===== src/rtl/store_pkg.sv =====
// Types and constants shared by the store queue: function codes, lane payload, FSM states.
// A queue entry is the word address followed by a lane_t; the top level sizes the address part.
package store_pkg;

    localparam logic [5:0] FUNC_SB = 6'b010000;
    localparam logic [5:0] FUNC_SH = 6'b010001;
    localparam logic [5:0] FUNC_SW = 6'b010010;

    typedef struct packed {
        logic [31:0] data;
        logic [3:0]  be;
    } lane_t;

    localparam int LANE_W = $bits(lane_t);

    typedef enum logic {
        IDLE  = 1'b0,
        ISSUE = 1'b1
    } issue_state_e;

endpackage


===== src/rtl/store_lane_align.sv =====
// Replicates store data into the addressed byte lanes and builds byte enables.
// Unknown function codes behave as SW.
module store_lane_align
    import store_pkg::*;
(
    input  logic [5:0]  func,
    input  logic [1:0]  byteOff,
    input  logic [31:0] rawData,
    output lane_t       lane,
    output logic        misalign
);

    always_comb begin
        // NOTE: every output gets a default first so no path can leave it unassigned (no latch).
        lane.data = rawData;
        lane.be   = 4'b1111;
        misalign  = |byteOff;
        case (func)
            FUNC_SB: begin
                lane.data = {4{rawData[7:0]}};
                lane.be   = 4'b0001 << byteOff;
                misalign  = 1'b0;
            end
            FUNC_SH: begin
                lane.data = {2{rawData[15:0]}};
                lane.be   = byteOff[1] ? 4'b1100 : 4'b0011;
                misalign  = byteOff[0];
            end
            default: ;
        endcase
    end

endmodule


===== src/rtl/store_queue_ctrl.sv =====
// Store FIFO between MEM and the data-memory write port: aligns, queues, issues with req/ack,
// and flags loads that touch a word still pending in the queue.
module store_queue_ctrl
    import store_pkg::*;
#(
    parameter int DEPTH  = 4,
    parameter int ADDR_W = 32
) (
    input  logic              clk,
    input  logic              reset,
    input  logic              st_valid,
    output logic              st_ready,
    input  logic [ADDR_W-1:0] st_addr,
    input  logic [31:0]       st_data,
    input  logic [5:0]        st_func,
    output logic              st_misalign,
    input  logic              ld_check,
    input  logic [ADDR_W-1:0] ld_addr,
    output logic              ld_hazard,
    output logic              mem_wr_req,
    output logic [ADDR_W-1:0] mem_wr_addr,
    output logic [31:0]       mem_wr_data,
    output logic [3:0]        mem_wr_be,
    input  logic              mem_wr_ack,
    output logic              empty
);

    localparam int PTR_W = $clog2(DEPTH);
    localparam int CNT_W = PTR_W + 1;

    typedef struct packed {
        logic [ADDR_W-1:2] wordAddr;
        lane_t             lane;
    } entry_t;

    entry_t           queueMem [DEPTH];
    logic [PTR_W-1:0] rdPtr, wrPtr;
    logic [CNT_W-1:0] count, countAfterPop;
    issue_state_e     state, nextState;
    lane_t            alignedLane;
    logic             alignMisalign;
    entry_t           inEntry, nextHead;
    logic             accept, push, pop, full, loadHead;
    logic [1:0]       unusedLdOffset;

    store_lane_align u_align (
        .func    (st_func),
        .byteOff (st_addr[1:0]),
        .rawData (st_data),
        .lane    (alignedLane),
        .misalign(alignMisalign)
    );

    assign inEntry       = '{wordAddr: st_addr[ADDR_W-1:2], lane: alignedLane};
    assign full          = (count == CNT_W'(DEPTH));
    assign st_ready      = !full;
    assign accept        = st_valid && st_ready;
    assign push          = accept && !alignMisalign;
    assign pop           = mem_wr_req && mem_wr_ack;
    assign countAfterPop = count - CNT_W'(pop);
    assign unusedLdOffset = ld_addr[1:0];

    always_ff @(posedge clk) begin
        // NOTE: sequential state uses non-blocking assignments so every register samples pre-edge values.
        if (reset) state <= IDLE;
        else       state <= nextState;
    end

    always_comb begin
        nextState = state;
        case (state)
            IDLE:    if (push) nextState = ISSUE;
            ISSUE:   if (pop && countAfterPop == '0 && !push) nextState = IDLE;
            default: nextState = IDLE;
        endcase
    end

    always_comb begin
        mem_wr_req = (state == ISSUE);
        empty      = (count == '0);
    end

    // The output registers take the head that will exist after this edge; when the queue
    // drains to nothing in the same cycle a store arrives, that head is the arriving store.
    assign loadHead = (nextState == ISSUE) && ((state == IDLE) || pop);
    assign nextHead = (countAfterPop == '0) ? inEntry : queueMem[rdPtr + PTR_W'(1)];

    always_ff @(posedge clk) begin
        if (reset) begin
            rdPtr       <= '0;
            wrPtr       <= '0;
            count       <= '0;
            st_misalign <= 1'b0;
            mem_wr_addr <= '0;
            mem_wr_data <= '0;
            mem_wr_be   <= '0;
        end else begin
            st_misalign <= accept && alignMisalign;
            count       <= count + CNT_W'(push) - CNT_W'(pop);
            if (push) wrPtr <= wrPtr + PTR_W'(1);
            if (pop)  rdPtr <= rdPtr + PTR_W'(1);
            if (loadHead) begin
                mem_wr_addr <= {nextHead.wordAddr, 2'b00};
                mem_wr_data <= nextHead.lane.data;
                mem_wr_be   <= nextHead.lane.be;
            end
        end
    end

    // NOTE: storage is not reset; count alone decides which slots hold live entries.
    always_ff @(posedge clk) begin
        if (push) queueMem[wrPtr] <= inEntry;
    end

    always_comb begin
        ld_hazard = 1'b0;
        for (int i = 0; i < DEPTH; i++) begin
            if (CNT_W'(i) < count &&
                queueMem[rdPtr + PTR_W'(i)].wordAddr == ld_addr[ADDR_W-1:2])
                ld_hazard = 1'b1;
        end
        ld_hazard = ld_hazard && ld_check;
    end

endmodule

===== config.mk =====
export PLATFORM = ihp-sg13g2
export DESIGN_NAME = store_queue_ctrl
export DESIGN_NICKNAME = d
export VERILOG_FILES = /design/src/rtl/store_pkg.sv /design/src/rtl/store_lane_align.sv /design/src/rtl/store_queue_ctrl.sv
export SDC_FILE = /design/constraint.sdc
export NUM_CORES = 1
export LEC_CHECK = 0
export BUFFER_PORTS_ARGS = -buffer_cell sg13g2_buf_2
export CORE_UTILIZATION = 29
export DETAILED_ROUTE_END_ITERATION = 8
export SLEW_MARGIN = 20
export SYNTH_ARGS = -nofsm -noshare
export SYNTH_HDL_FRONTEND = slang
export SYNTH_SLANG_ARGS = --single-unit

===== constraint.sdc =====
create_clock -name clk -period 1.67 [get_ports clk]
set_input_delay 0.2505 -clock clk [delete_from_list [all_inputs] [get_ports clk]]
set_output_delay 0.2505 -clock clk [all_outputs]
set_load 0.02 [all_outputs]

==> results of run 1 <==
## cells by family after synthesis
kind of cell           count (synthesis)
other                                  2
AND/OR/NAND/NOR                      529
AO/OA/AOI/OAI                        271
flip-flops                           341
XOR/XNOR                              90
buffers and inverters                280
multiplexers                         416
## sequential cells by signal, indices dropped and copies added (netlist names), named ones only
| register | flops |
|---|---|
| queueMem | 264 |
| mem_wr_addr | 30 |
| mem_wr_req | 1 |
| count | 3 |
| wrPtr | 2 |
| mem_wr_data | 32 |
| st_misalign | 1 |
| mem_wr_be | 4 |
| rdPtr | 2 |
## report_power, final
part	switching, W	internal (W)	total (W)
logic	0.00195	0.00202	0.00398
clock network	0.00255	0.00500	0.00755
registers	0.000447	0.0124	0.0128
## area by class of cell
class | instances | share of cell area
repair buffers | 731 | 0.154
multi-input cells | 1306 | 0.376
clock buffers | 58 | 0.0556
tie cells | 343 | 0.0530
flip-flops and latches | 341 | 0.356
inverters | 51 | 0.00595
## worst max path at each step
stage	to	depth (start not counted)
final	ld_hazard	11
after global routing	ld_hazard	12
after CTS	ld_hazard	13
after detailed placement	ld_hazard	12
after global placement	ld_hazard	12
after floorplan	ld_hazard	9
## routing by layer
layer   share of wire  up-vias  global-route usage
Metal4          0.031       19             0.00167
Metal1              -     8577                   -
Metal5         0.0023        -           0.0000444
Metal3           0.47      373               0.136
Metal2           0.49     7558               0.177
## synthesized netlist by cell type (2+ instances only)
| cell type | count |
|---|---|
| a21o_1 | 6 |
| a21oi_1 | 77 |
| a221oi_1 | 21 |
| a22oi_1 | 27 |
| and2_1 | 35 |
| and3_1 | 3 |
| and4_1 | 4 |
| buf_1 | 121 |
| buf_16 | 3 |
| buf_2 | 42 |
| buf_4 | 47 |
| buf_8 | 16 |
| dfrbpq_1 | 341 |
| inv_1 | 51 |
| mux2_1 | 331 |
| mux4_1 | 85 |
| nand2_1 | 127 |
| nand2b_1 | 16 |
| nand3_1 | 9 |
| nand4_1 | 14 |
| nor2_1 | 194 |
| nor2b_1 | 19 |
| nor3_1 | 77 |
| nor4_1 | 18 |
| o21ai_1 | 139 |
| or2_1 | 7 |
| or4_1 | 2 |
| xnor2_1 | 79 |
| xor2_1 | 11 |
## per-stage QoR
| step | setup slack (ns) | power [W] |
|---|---|---|
| 3_5_place_dp | -0.438 | 0.0168 |
| 4_1_cts | -0.664 | 0.0244 |
| 3_3_place_gp | -0.433 | 0.0168 |
| 2_1_floorplan | 0.00406 | 0.0152 |
| 6_report | -0.670 | 0.0244 |
| 5_1_grt | -0.799 | 0.0251 |
## what timing repair did
| action | in CTS | in global routing |
|---|---|---|
| hold buffers | 0 | 0 |
| pin swaps | 11 | 5 |
| gates resized for setup | 27 | 11 |
| setup buffers | 1 | 1 |
| endpoints found under the hold margin | 0 | 0 |
| setup endpoints to repair | 28 | 96 |
==> flow_summary.ini, run 1 <==
[outcome]
outcome = finished with violations
violations = negative setup slack

[drt]
ant_nets = 0
first_pass_iters = 5
routed_wl_mm = 92.7
drc_errors = 0
drtIter0Drc = 790
wl_metal4_mm = 2.92
metal2_length_mm = 45.7
vias = 16500
drt-vias-per-instance = 5.84
dr_wl_metal3_mm = 43.9
wire_per_inst_um = 32.8

[global_route]
grt_max_degree = 9
grt_pass1_wl_mm = 136
grt-ovfl-total = 0
antenna_found_initial = 0
grt_util_all_layers = 0.0778
grt_pass1_vias = 17700

[timing]
clock_skew_ns = 0.0100
layout_min_cycle_time_ns = 2.34
slew_violations = 0
fmax_mhz = 427
fanout_violations = 0
hold_violations = 0
whs_ns = 0.171
fin_crit_sh = 1.40
setup_slack_ns = -0.670
setup_tns_ns = -0.670
rsz0062_at_grt = true
worst_slew_pin_slew_ns = 0.344
setup_viol = 1
slew-limit-headroom = 0.863

[hold_path]
hold-path-endpoint = mem_wr_data[0]$_SDFFE_PP0P_
whs_path_depth = 2
hp-start = reset
hp-class = in -> reg

[yosys]
ys_warn_count = 1
ys_seq_elements = 341
synth_xor_area_frac = 0.0353
synth.top_cell.area_share = 0.452
yosysSeqAreaShare = 0.452
synth_mux_area_frac = 0.250
yosys-top-cells-area = dfrbpq_1, mux2_1, mux4_1, nor2_1, o21ai_1
synthFlopType = dfrbpq_1
avgSynthCellArea_um2 = 19.2
synth_comb_area_leader = multiplexers
synth.cell_area_um2 = 37000
yosys.area.top_type = dfrbpq_1
synth_cell_types = 36
yosys.area_share.simple = 0.117
syn_inst = 1929
synth-compound-area-share = 0.0716

[placed_design]
gp_congestion = 0.597
dpl_cell_area_um2 = 44100
numPortBuffers = 175
dpl.cell_count = 2770
hpwlAfterDp_mm = 77.0

[cells_and_area]
seqCellArea_um2 = 16700
antenna_cells = 0
mostFrequentLayoutCells = buf_1, tiehi, dfrbpq_1
fillers = 7878
final_area_um2 = 47000
post-route-util = 0.371
multi_input_area_um2 = 17600
final_cells = 2830
drive_above_1_share = 0.156
mostFrequentLayoutCell = buf_1
finalNetCount = 2933
syn_to_final_growth_pct = 27.0

[setup_path]
crit_chain = buf_8 > buf_1 > mux4_1 > xnor2_1 > nor4_2 > buf_2 > nand4_1 > nor4_1 > a22oi_1 > a21oi_2 > buf_8
crit_fanout = 7
cpLargestDelayFamily = simple AND/OR/NAND/NOR gates
r2r-start = rdPtr[1]$_SDFFE_PP0P_
crit_arrival_ns = 2.09
crit_top_cell = buf_8
setup.worst_path.end_class = output pin
r2r_cells = 8
worstSetupStartpointType = register
worstSetupStartpoint = rdPtr[0]$_SDFFE_PP0P_
max_stage_delay_ns = 0.24
crit_type = reg -> out
reg2reg_to = mem_wr_data[8]$_SDFFE_PP0P_
critical_path_required_ns = 1.42
worst_path_max_delay_cell = mux4_1
path_buf_inv = 4
rrSetupSlack_ns = 0.04

[floorplan]
std_cell_rows = 94
n_tap_cell = 0
start_util = 0.292
die_h_um = 392
core_area_um2 = 127000
dieArea_um2 = 154000
die_w_um = 392
ios = 180

[clock_tree]
numCtsBuffers = 52
htreeDepth = 3
clock_path_buffers = 3
root_buffer = buf_16
clock_latency_ns = 0.29
tritoncts = built
cts.sinks = 341
clk_pin_slew_ns = 0.02

[job]
max_cap_violations = 0

[power_and_ir_drop]
ir_drop_mv = 9.74
powerDensity_nw_per_um2 = 519
p_leak_nw = 5290
Note: power is estimated with default switching activity, not from simulation.
==> run 2: changes to the inputs <==
- CORE_UTILIZATION: 29 -> 55
- PLACE_DENSITY: not set -> 0.79
==> run 2 against run 1 <==
Net effect:
- the flow still finishes with violations (negative setup slack)
- highest routed layer unchanged
- register-to-register slack improved by 0.05 ns
- total power fell by 2.3%
- die area shrank 44%
- setup slack better by 0.00063 ns
- first-iteration DRC count rose by 53%
- largest power group unchanged
- final area shrank 1.3%
- wire length fell by 6.6%
==> flow_summary.ini, run 2 (synthesized netlist as in run 1, its figures left out) <==
[setup_path]
crit_arrival_ns = 2.09
crit_fanout = 8
critical_path_required_ns = 1.42
crit_top_cell = buf_8
worst_path_max_delay_cell = dfrbpq_2
setup.worst_path.end_class = output pin
crit_chain = buf_8 > buf_8 > buf_8 > mux2_1 > mux2_1 > xnor2_1 > nor4_2 > nand4_1 > nor4_1 > a22oi_1 > a21oi_2 > buf_8
path_buf_inv = 4
r2r-start = count[1]$_SDFF_PP0_
crit_type = reg -> out
max_stage_delay_ns = 0.19
worstSetupStartpointType = register
cpLargestDelayFamily = simple AND/OR/NAND/NOR gates
worstSetupStartpoint = rdPtr[0]$_SDFFE_PP0P_

[hold_path]
hp-start = st_addr[12]
hp-class = in -> reg

[clock_tree]
root_buffer = buf_8
clock_latency_ns = 0.35
clock_path_buffers = 3
htreeDepth = 3
cts.sinks = 341
numCtsBuffers = 52
tritoncts = built
clk_pin_slew_ns = 0.03

[outcome]
violations = negative setup slack
outcome = finished with violations

[timing]
setup_slack_ns = -0.669
setup_viol = 1
worst_slew_pin_slew_ns = 0.275
fin_crit_sh = 1.40
fmax_mhz = 428
layout_min_cycle_time_ns = 2.34
clock_skew_ns = 0.0133
slew_violations = 0
rsz0062_at_grt = true
fanout_violations = 0
hold_violations = 0
whs_ns = 0.132
slew-limit-headroom = 0.890

[cells_and_area]
reg_top3 = queueMem x264, mem_wr_data x32, mem_wr_addr x30
top_register = queueMem
final_area_um2 = 46300
mostFrequentLayoutCells = tiehi, dfrbpq_1, buf_1
post-route-util = 0.696
finalNetCount = 2879
antenna_cells = 0
largest_register_ff_count = 264
drive_above_1_share = 0.151
mostFrequentLayoutCell = tiehi
syn_to_final_growth_pct = 25.2

[drt]
drtIter0Drc = 1209
first_pass_iters = 5
routed_wl_mm = 86.6
ant_nets = 0
wire_per_inst_um = 31.2
drc_errors = 0
dr_wl_metal3_mm = 35.7
vias = 17200
wl_metal4_mm = 5.86
highest_layer = Metal5
drt-vias-per-instance = 6.20
metal2_length_mm = 44.9

[global_route]
grt-ovfl-total = 0
antenna_found_initial = 0
grt_util_all_layers = 0.128
grt_pass1_vias = 17500
grt_max_degree = 9
grt_pass1_wl_mm = 129

[job]
max_cap_violations = 0

[floorplan]
n_tap_cell = 0
die_h_um = 294
std_cell_rows = 68
die_w_um = 294
core_area_um2 = 66500
dieArea_um2 = 86600
ios = 180
start_util = 0.556

[power_and_ir_drop]
powerDensity_nw_per_um2 = 514
p_leak_nw = 1610
fin_total_pwr_w = 0.0238
ir_drop_mv = 11.1

[placed_design]
hpwlAfterDp_mm = 70.5
dp_slack_ns = -0.542
dpl_cell_area_um2 = 43600
numPortBuffers = 175
gp_congestion = 0.630
==> run 2: cell count changes in the layout (fill, tap and decap cells not counted), sizes merged <==
cell | before | now
buf | 789 | 735
==> run 2: worst paths after layout <==
check | end | slack, ns | depth (start not counted)
setup / recovery | ld_hazard | -0.67 | 12
hold / removal | queueMem[3][46]$_DFFE_PP_ | 0.13 | 2
hold reg to reg | queueMem[3][23]$_DFFE_PP_ | 0.28 | 2
setup reg to reg | queueMem[0][22]$_DFFE_PP_ | 0.09 | 13
==> run 2: layout make-up <==
class                      count  area, µm²
timing repair buffer         677       6810
clock buffer                  58       2410
multi-input combinational   1306      17600
fill                        2950      20200
sequential                   341      16700
inverter                      51        278
tie                          343       2490
==> run 2: where the power goes <==
| part | internal, W | total, W | switching (W) |
|---|---|---|---|
| logic | 0.00197 | 0.00391 | 0.00195 |
| registers | 0.0124 | 0.0128 | 0.000443 |
| clock network | 0.00459 | 0.00706 | 0.00247 |
==> run 2: per-stage QoR <==
step | cells | setup TNS [ns]
floorplan | 2270 | 0
global placement | 2713 | -11.32
detailed placement | 2714 | -14.80
CTS | 2772 | -0.648
global route | 2776 | -0.800
finish | 2776 | -0.669
==> run 2: per-layer routing <==
layer | track usage | vias up
Metal1 | - | 8450
Metal2 | 0.321 | 7961
Metal3 | 0.193 | 775
Metal4 | 0.0131 | 24
Metal5 | 0.000560 | -
==> run 2: timing repair <==
item,in CTS,in global routing
setup buffers,0,4
endpoints found under the setup margin,30,84
pin swaps,7,5
gates resized for setup,21,22
hold buffers,0,0
cloned,0,0
==> run 3: changes to the inputs <==
- CORE_UTILIZATION: 55 -> 53
- PLACE_DENSITY: 0.79 -> 0.77
==> run 3 against run 2 <==
Net effect:
- the flow still finishes with violations (negative setup slack)
- utilization fell by 1.8 points
- clock skew increased by 0.0051 ns
- first-iteration DRC count up 6.0%
- setup slack worse by 0.017 ns
- final area up 0.74%
- clock power about the same
- via count rose by 0.71%
- critical endpoint unchanged
- highest routed layer unchanged
==> flow_summary.ini, run 3 (synthesized netlist as in run 1, its figures left out) <==
[global_route]
grt_pass1_vias = 17400
grt_max_degree = 9
grt-ovfl-total = 0
grt_pass1_wl_mm = 131
grt_util_all_layers = 0.127
antenna_found_initial = 0

[setup_path]
crit_fanout = 8
critical_path_required_ns = 1.42
setup.worst_path.end_class = output pin
crit_type = reg -> out
worstSetupStartpointType = register
crit_arrival_ns = 2.11

[clock_tree]
root_buffer = buf_8
htreeDepth = 3
tritoncts = built
clk_pin_slew_ns = 0.03
clock_path_buffers = 3
cts.sinks = 341
cts_hold_buffers = 0
clock_latency_ns = 0.34
numCtsBuffers = 52

[drt]
wl_metal4_mm = 5.95
drt-vias-per-instance = 6.19
first_pass_iters = 5
dr_wl_metal3_mm = 36.9
vias = 17300
drtIter0Drc = 1282
ant_nets = 0
wire_per_inst_um = 31.8
metal2_length_mm = 46.1
routed_wl_mm = 89.0
drc_errors = 0

[timing]
fanout_violations = 0
fmax_mhz = 424
layout_min_cycle_time_ns = 2.36
rsz0062_at_grt = true
slew_violations = 0
fin_crit_sh = 1.41
setup_viol = 2
setup_slack_ns = -0.686
clock_skew_ns = 0.0184
slew-limit-headroom = 0.834
worst_slew_pin_slew_ns = 0.417
hold_violations = 0

[placed_design]
dpl.cell_count = 2719
hpwlAfterDp_mm = 71.0
numPortBuffers = 175
gp_congestion = 0.626

[power_and_ir_drop]
powerDensity_nw_per_um2 = 513
ir_drop_mv = 12.2
p_leak_nw = 1730

[cells_and_area]
mostFrequentLayoutCell = buf_1
multi_input_area_um2 = 17800
post-route-util = 0.679
fillers = 3115
largest_register_ff_count = 264
final_cells = 2800
drive_above_1_share = 0.156
finalNetCount = 2903
syn_to_final_growth_pct = 26.2
antenna_cells = 0
mostFrequentLayoutCells = buf_1, tiehi, dfrbpq_1
seqCellArea_um2 = 16700
top_register = queueMem
reg_top3 = queueMem x264, mem_wr_data x32, mem_wr_addr x30

[floorplan]
die_w_um = 299
n_tap_cell = 0
core_area_um2 = 68700
ios = 180
std_cell_rows = 69
dieArea_um2 = 89500
start_util = 0.538
die_h_um = 299

[outcome]
violations = negative setup slack
outcome = finished with violations

[job]
max_cap_violations = 0

[hold_path]
hp-class = in -> reg
[run 3: changes by cell type in the layout (fill, tap and decap cells not counted), moves of 2 or more]
| cell | previous run | this run |
|---|---|---|
| buf_16 | 55 | 58 |
| nor4_1 | 12 | 6 |
| nor3_1 | 77 | 70 |
| buf_1 | 334 | 359 |
| mux2_1 | 331 | 329 |
| nor3_2 | 0 | 7 |
| buf_8 | 64 | 59 |
| nor4_2 | 6 | 12 |
| nor2_1 | 193 | 191 |
| nor2_2 | 2 | 4 |
| mux2_2 | 0 | 2 |
[run 3: metal layers]
metal | up-vias | track usage | share of wire
Metal1 | 8501 | - | -
Metal2 | 8072 | 0.319 | 0.52
Metal3 | 742 | 0.189 | 0.41
Metal4 | 18 | 0.0124 | 0.067
Metal5 | - | 0 | 0.0010
[run 3: cell type report]
class	count	share of cell area
inverter	51	0.00595
multi-input combinational	1306	0.380
tie	343	0.0534
sequential	341	0.358
clock buffer	58	0.0517
timing repair buffer	701	0.150
[run 3: where the power goes]
part | total [W] | switching (W) | internal, W
sequential | 0.0129 | 0.000480 | 0.0124
clock | 0.00706 | 0.00247 | 0.00459
combinational | 0.00400 | 0.00198 | 0.00202
total | 0.0239 | 0.00493 | 0.0190
[run 3: repair_timing]
item,in CTS,in global routing
pin swaps,6,20
setup buffers,2,21
gates resized for setup,18,46
endpoints found under the setup margin,15,152
[run 3: worst max-delay path, cell delays in order, from the launching register on]
cell,delay (ns)
dfrbpq_2,0.21
buf_16,0.09
buf_4,0.11
buf_8,0.10
buf_8,0.09
mux2_1,0.18
inv_1,0.08
buf_1,0.08
a21oi_1,0.11
a21oi_2,0.09
and2_1,0.11
and4_1,0.18
a22oi_1,0.10
a21oi_2,0.12
buf_8,0.11
[run 3: path summary, 6_finish.rpt]
| path | cells past startpoint | slack (ns) | from | to |
|---|---|---|---|---|
| min reg2reg | 2 | 0.28 | queueMem[1][20]$_DFFE_PP_ | queueMem[1][20]$_DFFE_PP_ |
| min | 2 | 0.1 | reset | mem_wr_be[1]$_SDFFE_PP0P_ |
| max | 14 | -0.69 | rdPtr[0]$_SDFFE_PP0P_ | ld_hazard |
| max reg2reg | 18 | -0.10 | count[1]$_SDFF_PP0_ | st_misalign$_SDFF_PP0_ |
[run 3: stage by stage]
| stage | TNS (ns) | setup WS [ns] | hold slack (ns) | cell area (µm²) | power, W |
|---|---|---|---|---|---|
| floorplan | 0 | 0.00406 | 0.262 | 39500 | 0.0152 |
| detailed placement | -32.66 | -0.398 | 0.276 | 43600 | 0.0167 |
| global placement | -20.33 | -0.335 | 0.271 | 43600 | 0.0166 |
| CTS | -0.669 | -0.669 | 0.0700 | 46200 | 0.0238 |
| global route | -1.10 | -0.826 | 0.0615 | 46700 | 0.0246 |
| finish | -0.783 | -0.686 | 0.0986 | 46700 | 0.0239 |
